==> config.mk <==
export PLATFORM = ihp-sg13g2
export DESIGN_NAME = sd_cmd_sequencer
export DESIGN_NICKNAME = d
export VERILOG_FILES = /design/src/rtl/sd_cmd_sequencer.sv
export SDC_FILE = /design/constraint.sdc
export NUM_CORES = 1
export LEC_CHECK = 0
export ABC_AREA = 1
export CAP_MARGIN = 0
export CORE_MARGIN = 25
export CORE_UTILIZATION = 40
export CTS_CLUSTER_SIZE = 5
export DETAILED_ROUTE_END_ITERATION = 12
export DONT_BUFFER_PORTS = 1
export SKIP_CTS_REPAIR_TIMING = 1
export SLEW_MARGIN = 20
export SYNTH_ARGS = -nofsm -noshare
export SYNTH_HDL_FRONTEND = slang
export SYNTH_SLANG_ARGS = --single-unit
==> constraint.sdc <==
create_clock -name MasterCLK -period 2.6 [get_ports MasterCLK]
set_clock_uncertainty 0.05 [all_clocks]
set_input_delay 0.52 -clock MasterCLK [delete_from_list [all_inputs] [get_ports MasterCLK]]
set_output_delay 0.52 -clock MasterCLK [all_outputs]
set_load 0.005 [all_outputs]
==> src/rtl/sd_cmd_sequencer.sv <==
// SD SPI command sequencer: PRE fill, 6-byte frame, R1 poll, optional 4 data bytes, tail byte; one byte outstanding at a time.
// Accepts a command only in IDLE (cmd_ready), stalls on spi_done per byte; SD_CRC7_EN computes the real CRC7 instead of the fixed table.
module sd_cmd_sequencer #(
  parameter int RESP_POLL_MAX = 16,
  parameter int PRE_BYTES     = 1
) (
  input  logic        MasterCLK,
  input  logic        Reset,
  input  logic        cmd_valid,
  output logic        cmd_ready,
  input  logic [5:0]  cmd_index,
  input  logic [31:0] cmd_arg,
  input  logic        cmd_resp_len,
  output logic        resp_valid,
  output logic [7:0]  resp_r1,
  output logic [31:0] resp_data,
  output logic        resp_timeout,
  output logic        spi_start,
  output logic [7:0]  spi_tx,
  input  logic [7:0]  spi_rx,
  input  logic        spi_done,
  output logic        spi_cs_n
);

  typedef enum logic [2:0] {
    S_IDLE, S_PRE, S_FRAME, S_POLL, S_DATA, S_TAIL, S_DONE
  } state_t;

  state_t      state_q, state_d;
  logic        cmd_ready_q, cmd_ready_d;
  logic        resp_valid_q, resp_valid_d;
  logic [7:0]  resp_r1_q, resp_r1_d;
  logic [31:0] resp_data_q, resp_data_d;
  logic        resp_timeout_q, resp_timeout_d;
  logic        spi_start_q, spi_start_d;
  logic [7:0]  spi_tx_q, spi_tx_d;
  logic        spi_cs_n_q, spi_cs_n_d;
  logic        pend_q, pend_d;
  logic        wait_q, wait_d;
  logic [2:0]  byte_cnt_q, byte_cnt_d;
  logic [7:0]  poll_cnt_q, poll_cnt_d;
  logic [5:0]  idx_q, idx_d;
  logic [31:0] arg_q, arg_d;
  logic        len_q, len_d;
  logic [7:0]  r1_sh_q, r1_sh_d;
  logic [31:0] data_sh_q, data_sh_d;
  logic        to_sh_q, to_sh_d;

  logic        accept;
  logic        done_ev;
  logic [7:0]  crc_byte;

  assign accept  = (state_q == S_IDLE) && cmd_ready_q && cmd_valid;
  assign done_ev = wait_q && spi_done;

  function automatic logic [7:0] frame_byte(input logic [2:0] n, input logic [5:0] ix,
                                            input logic [31:0] a, input logic [7:0] cb);
    logic [7:0] b;
    case (n)
      3'd0:    b = {2'b01, ix};
      3'd1:    b = a[31:24];
      3'd2:    b = a[23:16];
      3'd3:    b = a[15:8];
      3'd4:    b = a[7:0];
      3'd5:    b = cb;
      default: b = 8'hFF;
    endcase
    return b;
  endfunction

`ifdef SD_CRC7_EN
  logic [6:0] crc_q, crc_d;

  // MSB-first serial CRC7, polynomial x^7 + x^3 + 1
  function automatic logic [6:0] crc7_upd(input logic [6:0] c, input logic [7:0] b);
    logic [6:0] r;
    logic       fb;
    r = c;
    for (int i = 7; i >= 0; i--) begin
      fb = r[6] ^ b[i];
      r  = {r[5:0], 1'b0};
      if (fb) r = r ^ 7'h09;
    end
    return r;
  endfunction

  // Folds each of the first five frame bytes in as it completes on the wire
  always_comb begin
    crc_d = crc_q;
    if (accept) begin
      crc_d = 7'd0;
    end else if (state_q == S_FRAME && done_ev && byte_cnt_q < 3'd5) begin
      crc_d = crc7_upd(crc_q, spi_tx_q);
    end
  end

  always_ff @(posedge MasterCLK or negedge Reset) begin
    if (!Reset) crc_q <= 7'd0;
    else        crc_q <= crc_d;
  end

  assign crc_byte = {crc_d, 1'b1};
`else
  assign crc_byte = (idx_q == 6'd0) ? 8'h95 :
                    (idx_q == 6'd8) ? 8'h87 : 8'h01;
`endif

  always_comb begin
    state_d        = state_q;
    cmd_ready_d    = cmd_ready_q;
    resp_valid_d   = 1'b0;
    resp_r1_d      = resp_r1_q;
    resp_data_d    = resp_data_q;
    resp_timeout_d = resp_timeout_q;
    spi_start_d    = 1'b0;
    spi_tx_d       = spi_tx_q;
    spi_cs_n_d     = spi_cs_n_q;
    pend_d         = pend_q;
    wait_d         = wait_q;
    byte_cnt_d     = byte_cnt_q;
    poll_cnt_d     = poll_cnt_q;
    idx_d          = idx_q;
    arg_d          = arg_q;
    len_d          = len_q;
    r1_sh_d        = r1_sh_q;
    data_sh_d      = data_sh_q;
    to_sh_d        = to_sh_q;

    // Start is issued the cycle after a byte slot is entered
    if (pend_q) begin
      spi_start_d = 1'b1;
      pend_d      = 1'b0;
      wait_d      = 1'b1;
    end
    if (done_ev) wait_d = 1'b0;

    case (state_q)
      S_IDLE: begin
        if (accept) begin
          idx_d          = cmd_index;
          arg_d          = cmd_arg;
          len_d          = cmd_resp_len;
          resp_timeout_d = 1'b0;
          to_sh_d        = 1'b0;
          if (!cmd_resp_len) begin
            resp_data_d = 32'd0;
            data_sh_d   = 32'd0;
          end
          cmd_ready_d = 1'b0;
          spi_cs_n_d  = 1'b0;
          pend_d      = 1'b1;
          byte_cnt_d  = 3'd0;
          poll_cnt_d  = 8'd0;
          if (PRE_BYTES > 0) begin
            state_d  = S_PRE;
            spi_tx_d = 8'hFF;
          end else begin
            state_d  = S_FRAME;
            spi_tx_d = frame_byte(3'd0, cmd_index, cmd_arg, 8'hFF);
          end
        end
      end
      S_PRE: begin
        if (done_ev) begin
          pend_d = 1'b1;
          if (int'(byte_cnt_q) == PRE_BYTES - 1) begin
            state_d    = S_FRAME;
            byte_cnt_d = 3'd0;
            spi_tx_d   = frame_byte(3'd0, idx_q, arg_q, crc_byte);
          end else begin
            byte_cnt_d = byte_cnt_q + 3'd1;
            spi_tx_d   = 8'hFF;
          end
        end
      end
      S_FRAME: begin
        if (done_ev) begin
          pend_d = 1'b1;
          if (byte_cnt_q == 3'd5) begin
            state_d    = S_POLL;
            byte_cnt_d = 3'd0;
            spi_tx_d   = 8'hFF;
          end else begin
            byte_cnt_d = byte_cnt_q + 3'd1;
            spi_tx_d   = frame_byte(byte_cnt_q + 3'd1, idx_q, arg_q, crc_byte);
          end
        end
      end
      S_POLL: begin
        if (done_ev) begin
          pend_d   = 1'b1;
          spi_tx_d = 8'hFF;
          if (!spi_rx[7]) begin
            r1_sh_d    = spi_rx;
            byte_cnt_d = 3'd0;
            state_d    = len_q ? S_DATA : S_TAIL;
          end else if (int'(poll_cnt_q) == RESP_POLL_MAX - 1) begin
            r1_sh_d = 8'hFF;
            to_sh_d = 1'b1;
            state_d = S_TAIL;
          end else begin
            poll_cnt_d = poll_cnt_q + 8'd1;
          end
        end
      end
      S_DATA: begin
        if (done_ev) begin
          pend_d    = 1'b1;
          spi_tx_d  = 8'hFF;
          data_sh_d = {data_sh_q[23:0], spi_rx};
          if (byte_cnt_q == 3'd3) begin
            state_d = S_TAIL;
          end else begin
            byte_cnt_d = byte_cnt_q + 3'd1;
          end
        end
      end
      S_TAIL: begin
        if (done_ev) begin
          state_d        = S_DONE;
          spi_cs_n_d     = 1'b1;
          resp_valid_d   = 1'b1;
          resp_r1_d      = r1_sh_q;
          resp_data_d    = data_sh_q;
          resp_timeout_d = to_sh_q;
        end
      end
      S_DONE: begin
        state_d     = S_IDLE;
        cmd_ready_d = 1'b1;
      end
      default: begin
        state_d     = S_IDLE;
        cmd_ready_d = 1'b1;
        spi_cs_n_d  = 1'b1;
        pend_d      = 1'b0;
        wait_d      = 1'b0;
      end
    endcase
  end

  always_ff @(posedge MasterCLK or negedge Reset) begin
    if (!Reset) begin
      state_q        <= S_IDLE;
      cmd_ready_q    <= 1'b1;
      resp_valid_q   <= 1'b0;
      resp_r1_q      <= 8'hFF;
      resp_data_q    <= 32'd0;
      resp_timeout_q <= 1'b0;
      spi_start_q    <= 1'b0;
      spi_tx_q       <= 8'hFF;
      spi_cs_n_q     <= 1'b1;
      pend_q         <= 1'b0;
      wait_q         <= 1'b0;
      byte_cnt_q     <= 3'd0;
      poll_cnt_q     <= 8'd0;
      idx_q          <= 6'd0;
      arg_q          <= 32'd0;
      len_q          <= 1'b0;
      r1_sh_q        <= 8'hFF;
      data_sh_q      <= 32'd0;
      to_sh_q        <= 1'b0;
    end else begin
      state_q        <= state_d;
      cmd_ready_q    <= cmd_ready_d;
      resp_valid_q   <= resp_valid_d;
      resp_r1_q      <= resp_r1_d;
      resp_data_q    <= resp_data_d;
      resp_timeout_q <= resp_timeout_d;
      spi_start_q    <= spi_start_d;
      spi_tx_q       <= spi_tx_d;
      spi_cs_n_q     <= spi_cs_n_d;
      pend_q         <= pend_d;
      wait_q         <= wait_d;
      byte_cnt_q     <= byte_cnt_d;
      poll_cnt_q     <= poll_cnt_d;
      idx_q          <= idx_d;
      arg_q          <= arg_d;
      len_q          <= len_d;
      r1_sh_q        <= r1_sh_d;
      data_sh_q      <= data_sh_d;
      to_sh_q        <= to_sh_d;
    end
  end

  assign cmd_ready    = cmd_ready_q;
  assign resp_valid   = resp_valid_q;
  assign resp_r1      = resp_r1_q;
  assign resp_data    = resp_data_q;
  assign resp_timeout = resp_timeout_q;
  assign spi_start    = spi_start_q;
  assign spi_tx       = spi_tx_q;
  assign spi_cs_n     = spi_cs_n_q;

endmodule

==> impl_metrics.yaml, run 1 <==
final_layout:
  diodes: 0
  drive_gt1_frac: 0.0963
  nets: 862
  stdcell_count: 820
  fin_area_mm2: 0.0140
  area_growth_pct: 10.7
sta:
  layout_min_cycle_time_ns: 1.97
  slew_viol_final: 0
  fmax_ghz: 0.508
  worstMarginPinSlew_ns: 0.488
  worst_slack_ns: 0.632
  fin_setup_tns_ns: 0
  timing_hold_violations_final: 0
  setup_viol: 0
  rsz0062_at_grt: "no"
  drv_fanout: 1
  period_share: 0.757
  slew_headroom: 0.805
placement:
  place_inst: 760
  place_congestion: 0.508
  io_buffers: 0
  place_hpwl_um: 16900
  pre_cts_ws_ns: 0.572
  dpl_cell_area_mm2: 0.0124
pwr:
  irDropWorstVdd_uv: 5540
  p_total_uw: 8650
  power_density_mw_per_mm2: 618
  power.leakage_uw: 1.14
drt:
  drt_first_pass_iters: 4
  wl_metal4_um: 270
  via_count: 4974
  first_iter_violations: 139
  wl_metal3_um: 10900
  drt_drc_violations_left: 0
  wl_um: 23100
  vias_per_cell: 6.07
  routedWlPerCell_um: 28.2
  ant_nets: 0
  route.layer.metal2.wl_um: 11900
synthesis:
  syn_inst: 749
  synthTopCellsByArea: "dfrbpq_1, o21ai_1, nand3_1"
  ys_ff_latch: 149
  syn_area_mm2: 0.0126
  synth_comb_area_leader: "simple AND/OR/NAND/NOR gates"
  syn_area_per_cell_um2: 16.9
  yosysSeqAreaShare: 0.578
  synth-compound-area-share: 0.105
  yosysTopAreaCellShare: 0.578
  yosys.area.top_type: "dfrbpq_1"
  synth_xor_area_frac: 0.00115
  synth_fp_nets: 800
  synth-simple-area-share: 0.174
  yosys_warnings: 1
  synth.area.mux_share: 0.0373
  synth_cell_type_count: 28
grt:
  grt_pass1_vias: 5119
  antenna_found_initial: 0
  grt_max_degree: 150
  grt_pass1_wl_um: 34900
  overflow: 0
  grt_usage: 0.0599
clocking:
  htree_levels: 5
  path_clk_slew_ns: 0.03
  clock_latency_ns: 0.37
  cts_root_buf: "buf_8"
  clock_sinks: 149
  cts_tree: "done"
  clockBufferDepth: 3
  numCtsBuffers: 49
worst_hold_path:
  min_path_type: "reg -> reg"
  holdPathEnd: "spi_start"
  whs_path_depth: 0
  hold_path.startpoint: "pend_q"
worst_setup_path:
  reg2regPathDepth: 8
  timing.rr.end: "resp_data[29]"
  crit_arrival_ns: 2.16
  crit_fanout: 8
  cp-start-kind: "flop"
  reg2reg_slack_ns: 0.63
  r2r-start: "state_q[0]"
  cp-end-kind: "flop"
  crit_required_ns: 2.79
  critPathKind: "reg -> reg"
die:
  num_io_pins: 104
  row_count: 46
  die_area_mm2: 0.0519
  die_h_um: 228
  start_util: 0.410
  fp.coreArea_mm2: 0.0308
  taps: 0
  dieWidth_um: 228
flow_run:
  max_cap_viol_count: 0
outcome:
  status: "finished, violations left"
  violations: "max-fanout violations"
## per-stage QoR
step | hold WS, ns | utilization
final | 0.162 | 0.454
after global routing | 0.144 | 0.454
after CTS | 0.159 | 0.454
after detailed placement | 0.159 | 0.403
after global placement | 0.161 | 0.403
after floorplan | 0.144 | -
## where the power goes
group	switching, uW	internal, uW
Sequential	324	4230
Combinational	879	586
Clock	796	1830
## synth_stat cells
cell type  number
a21o_1          1
a21oi_1        42
a22oi_1         9
and3_1          1
buf_1          10
buf_16          3
buf_2           8
buf_4           4
buf_8          11
dfrbpq_1      149
inv_1         125
inv_2           4
inv_4           1
mux2_1         26
nand2_1        91
nand2_2        11
nand2b_1        5
nand3_1        77
nand3b_1        1
nand4_1         2
nor2_1         52
nor2_2          5
nor2b_1         8
nor3_1          4
nor3_2          5
o21ai_1        92
or2_1           1
xor2_1          1
## per-layer routing
layer   vias up  GRT usage  part of all wire
Metal1     2677          -                 -
Metal3       46      0.101              0.47
Metal2     2251      0.143              0.52
Metal5        -          0                 0
Metal4        0          0             0.012
## critical path, stage by stage (launching register included)
cell,delay [ns]
dfrbpq_1,0.26
nand2_2,0.11
nor2_1,0.22
nand2_1,0.24
a22oi_1,0.46
buf_8,0.19
buf_1,0.15
nand3_1,0.10
o21ai_1,0.05
## registers in the layout, summed over array words and instances, names as in the netlist
signal        flops
to_sh_q           1
resp_r1           8
r1_sh_q           8
spi_start         1
resp_timeout      1
spi_tx            8
pend_q            1
idx_q             6
spi_cs_n          1
len_q             1
data_sh_q        32
wait_q            1
poll_cnt_q        8
resp_valid        1
byte_cnt_q        3
arg_q            32
resp_data        32
cmd_ready         1
state_q           3
## worst max path at each step
| stage | start | slack (ns) | end |
|---|---|---|---|
| CTS | state_q[0] | 0.63 | resp_data[30] |
| global placement | spi_done | 0.59 | resp_data[29] |
| finish | state_q[0] | 0.63 | resp_data[29] |
| global route | state_q[0] | 0.49 | resp_data[29] |
| detailed placement | spi_done | 0.57 | resp_data[30] |
| floorplan | cmd_valid | 1.22 | resp_data[23] |
## area by class of cell
cell class                      instances  area, um2
Clock inverter                         11       59.9
Timing Repair Buffer                   47        392
Inverter                              130        720
Sequential cell                       149       7300
Clock buffer                           49       1500
Multi-Input combinational cell        434       4020
Fill cell                            1775      16800
## cells by family after synthesis
group                  Yosys count
buffers and inverters          166
XOR/XNOR                         1
multiplexers                    26
flip-flops                     149
AO/OA/AOI/OAI                  144
AND/OR/NAND/NOR                263
## layout by cell type, fill, tap and decap left out
master / count
inv_4: 1
o21ai_1: 92
nor3_2: 5
nand3b_1: 1
nand2_2: 11
buf_8: 36
nor2_1: 52
nand2_1: 91
buf_16: 16
nor3_1: 4
or2_1: 1
nand3_1: 77
mux2_1: 26
inv_2: 4
dfrbpq_1: 149
nor2b_1: 8
a21o_1: 1
buf_1: 43
a21oi_1: 42
nand2b_1: 5
nand4_1: 2
and3_1: 1
a22oi_1: 9
xor2_1: 1
nor2_2: 5
buf_2: 1
inv_1: 136
(Power assumes the default switching activity.)
==> run 2: changes to the inputs <==
- clock period: 2.6 -> 1.86 ns (I/O delays scaled with it)
==> run 2 against run 1 <==
Against the previous run: the flow still finishes with violations (max-fanout violations); setup slack worse by 0.36 ns; critical path depth increased by 2; combinational power is 39% higher; non-clock buffer count rose by 12; cell count increased by 1.5%; routed wire length rose by 0.45%; sequential power up 40%; largest power group unchanged; highest routed layer is now Metal5.
==> impl_metrics.yaml, run 2 (synthesis results as in run 1) <==
drt:
  drt_first_pass_iters: 4
  wl_um: 23200
  ant_nets: 0
  vias_per_cell: 5.97
  via_count: 4965
  routedWlPerCell_um: 27.9
  first_iter_violations: 200
  drt_drc_violations_left: 0
sta:
  fin_setup_tns_ns: 0
  whs_ns: 0.0542
  period_share: 0.852
  worstMarginPinSlew_ns: 0.383
  worst_slack_ns: 0.275
  setup_viol: 0
  fmax_ghz: 0.631
  timing_hold_violations_final: 0
  slew_viol_final: 0
  layout_min_cycle_time_ns: 1.58
  slew_headroom: 0.847
  drv_fanout: 1
  rsz0062_at_grt: "no"
worst_setup_path:
  crit_fanout: 8
  crit_start: "state_q[0]"
  r2r-start: "state_q[0]"
  cp-start-kind: "flop"
  crit_arrival_ns: 1.77
  cp-end-kind: "flop"
  crit_required_ns: 2.05
  critPathKind: "reg -> reg"
clocking:
  clock_sinks: 149
  path_clk_slew_ns: 0.03
  htree_levels: 5
  cts_tree: "done"
  clock_latency_ns: 0.38
  clockBufferDepth: 3
  cts_root_buf: "buf_8"
  numCtsBuffers: 49
die:
  row_count: 46
  taps: 0
  dieWidth_um: 228
  die_area_mm2: 0.0519
  num_io_pins: 104
  start_util: 0.410
  die_h_um: 228
  fp.coreArea_mm2: 0.0308
outcome:
  status: "finished, violations left"
  violations: "max-fanout violations"
pwr:
  power.leakage_uw: 1.13
  clock_power_share: 0.304
  pwr-share-comb: 0.170
  swShare: 0.231
  irDropWorstVdd_uv: 22900
  p_int_uw: 9300
  power_density_mw_per_mm2: 856
  power.switching_uw: 2790
  p_seq_frac: 0.526
final_layout:
  nets: 874
  area_growth_pct: 11.7
  diodes: 0
  drive_gt1_frac: 0.0974
  stdcell_count: 832
  mostFrequentLayoutCells: "dfrbpq_1, inv_1, o21ai_1"
  final_core_util: 0.458
  layout_commonest_cell: "dfrbpq_1"
placement:
  place_inst: 765
  place_hpwl_um: 16900
  place_congestion: 0.507
  pre_cts_ws_ns: 0.246
  io_buffers: 0
grt:
  grt_pass1_vias: 5284
  overflow: 0
  grt_usage: 0.0606
  grt_max_degree: 150
  antenna_found_initial: 0
  grt_pass1_wl_um: 35500
worst_hold_path:
  hold_path.startpoint: "spi_rx[3]"
  min_path_type: "in -> reg"
flow_run:
  max_cap_viol_count: 0
## run 2: cell types whose count changed in the layout (fill, tap and decap cells not counted)
cell,delta
buf_1,+3
buf_2,+4
buf_8,-2
dlygate4sd3_1,+7
## run 2: worst paths after layout
| kind | to | slack, ns | depth (start not counted) |
|---|---|---|---|
| hold reg to reg | spi_start | 0.16 | 0 |
| max in group asynchronous | resp_data[30] | 1.50 | 0 |
| hold / removal | data_sh_q[3] | 0.05 | 2 |
| setup / recovery | arg_q[20] | 0.28 | 10 |
| setup reg to reg | arg_q[20] | 0.28 | 10 |
| min in group asynchronous | arg_q[19] | 0.08 | 0 |
## run 2: cell type report
class | instances | area, um2
multi-input combinational | 434 | 4020
inverter | 130 | 720
sequential | 149 | 7300
clock inverter | 11 | 59.9
clock buffer | 49 | 1500
fill | 1805 | 16700
timing repair buffer | 59 | 517
## run 2: critical path: stages, from the launching register on
cell and delay (ns):
dfrbpq_1 0.27, nor2_2 0.10, nand2_2 0.05, inv_2 0.04
nand2_2 0.03, buf_1 0.19, buf_1 0.21, buf_1 0.19
buf_1 0.18, nor2_1 0.07, a21oi_1 0.07
## run 2: per-layer routing
metal	up-vias	routed length [um]	GRT usage
Metal5	-	3	0
Metal4	2	158	0
Metal3	42	10800	0.103
Metal2	2226	12200	0.143
Metal1	2695	-	-
## run 2: stage by stage
step                      power (uW)  instance area (um2)
after floorplan                 8000                12600
after global placement          8460                12400
after global routing           12700                14100
final                          12100                14100
after CTS                      12200                14000
after detailed placement        8490                12400
## run 2: power by group through the flow
stage | logic [uW] | registers [uW] | clock network (uW)
6_report | 2050 | 6360 | 3670
5_1_grt | 2370 | 6470 | 3870
4_1_cts | 2080 | 6400 | 3720
3_5_place_dp | 2060 | 6430 | 0
3_3_place_gp | 2030 | 6420 | 0
2_1_floorplan | 1800 | 6200 | 0
==> run 3: changes to the inputs <==
- GPL_ROUTABILITY_DRIVEN: default -> 0
- clock period: 1.86 -> 2 ns (I/O delays scaled with it)
==> run 3 against run 2 <==
Against the previous run: the run still ends with max-fanout violations unresolved; critical endpoint is now data_sh_q[4]; power is 6.6% lower; sequential cell count stayed put; largest cell class unchanged; critical path depth is 1 lower; sequential power is 6.9% lower; hold slack better by 0.0069 ns; combinational power is 5% lower; maximum frequency is 3.8% lower; utilization is 0.30 points lower.
==> impl_metrics.yaml, run 3 (synthesis results as in run 1) <==
clocking:
  path_clk_slew_ns: 0.03
  clock_latency_ns: 0.37
  clockBufferDepth: 3
  cts_root_buf: "buf_8"
  htree_levels: 5
  numCtsBuffers: 49
  cts_tree: "done"
  clock_sinks: 149
grt:
  overflow: 0
  grt_max_degree: 150
  antenna_found_initial: 0
  grt_pass1_wl_um: 36300
  grt_usage: 0.0617
  grt_pass1_vias: 5311
final_layout:
  area_growth_pct: 11.0
  diodes: 0
  drive_gt1_frac: 0.0981
  final_core_util: 0.455
  mostFrequentLayoutCells: "dfrbpq_1, inv_1, o21ai_1"
  stdcell_count: 826
  layout_commonest_cell: "dfrbpq_1"
  nets: 868
drt:
  drt_first_pass_iters: 4
  wl_um: 23500
  ant_nets: 0
  vias_per_cell: 5.94
  routedWlPerCell_um: 28.4
  first_iter_violations: 218
  drt_drc_violations_left: 0
  via_count: 4904
placement:
  io_buffers: 0
  place_inst: 766
  place_hpwl_um: 17100
  pre_cts_ws_ns: 0.334
worst_setup_path:
  crit_required_ns: 2.19
  cp-start-kind: "flop"
  cp-end-kind: "flop"
  crit_fanout: 8
  crit_arrival_ns: 1.84
  critPathKind: "reg -> reg"
sta:
  timing_hold_violations_final: 0
  slew_viol_final: 0
  fmax_ghz: 0.607
  drv_fanout: 1
  worstMarginPinSlew_ns: 0.376
  fin_setup_tns_ns: 0
  rsz0062_at_grt: "no"
  period_share: 0.824
  setup_viol: 0
  slew_headroom: 0.850
  worst_slack_ns: 0.353
  layout_min_cycle_time_ns: 1.65
pwr:
  power_density_mw_per_mm2: 806
  swShare: 0.234
  clock_power_share: 0.304
  p_int_uw: 8660
  power.leakage_uw: 1.13
  power.switching_uw: 2640
  pwr-share-comb: 0.172
  irDropWorstVdd_uv: 17300
  p_seq_frac: 0.524
die:
  start_util: 0.410
  die_h_um: 228
  row_count: 46
  die_area_mm2: 0.0519
  num_io_pins: 104
  dieWidth_um: 228
  fp.coreArea_mm2: 0.0308
  taps: 0
outcome:
  status: "finished, violations left"
  violations: "max-fanout violations"
worst_hold_path:
  min_path_type: "in -> reg"
flow_run:
  max_cap_viol_count: 0
==> run 3: cell types whose count changed in the layout (fill, tap and decap cells not counted) <==
cell / delta
dlygate4sd3_1: -7
buf_2: -1
buf_1: +1
buf_8: +1
==> run 3: worst paths after layout <==
| check | startpoint | end | slack [ns] | cells after the start |
|---|---|---|---|---|
| min reg2reg | pend_q | spi_start | 0.16 | 0 |
| min in group asynchronous | Reset | arg_q[13] | 0.11 | 0 |
| max reg2reg | state_q[2] | data_sh_q[4] | 0.35 | 9 |
| min | spi_rx[5] | r1_sh_q[5] | 0.06 | 1 |
| max in group asynchronous | Reset | poll_cnt_q[6] | 1.62 | 0 |
| max | state_q[2] | data_sh_q[4] | 0.35 | 9 |
==> run 3: stage by stage <==
step,cell area (um2),total power (uW),hold WS [ns]
2_1_floorplan,12600,7440,0.144
3_3_place_gp,12500,7890,0.159
3_5_place_dp,12500,7940,0.165
4_1_cts,14000,11400,0.0305
5_1_grt,14000,11900,0.0154
6_report,14000,11300,0.0611
==> run 3: area by class of cell <==
type,count,area [um2]
repair buffers,53,425
inverters,130,720
clock inverters,11,59.9
flip-flops and latches,149,7300
multi-input cells,434,4020
fillers,1789,16800
clock buffers,49,1500
==> run 3: power groups by stage <==
stage | Sequential (uW) | Combinational, uW | Clock [uW]
3_3_place_gp | 5970 | 1920 | 0
3_5_place_dp | 5990 | 1950 | 0
5_1_grt | 6030 | 2230 | 3630
6_report | 5920 | 1940 | 3440
4_1_cts | 5960 | 1970 | 3480
2_1_floorplan | 5770 | 1680 | 0
==> run 3: metal layers <==
metal | GRT usage | share of wire | wire (um)
Metal2 | 0.149 | 0.53 | 12500
Metal3 | 0.103 | 0.46 | 10800
Metal4 | 0 | 0.0058 | 137
Metal5 | 0 | 0.0012 | 27
==> run 3: critical path, stage by stage (launching register included) <==
cell      delay, ns
dfrbpq_1       0.19
buf_1          0.17
nand2_2        0.13
inv_2          0.11
a22oi_1        0.07
nor2_1         0.29
buf_2          0.21
buf_1          0.15
nand3_1        0.09
o21ai_1        0.05
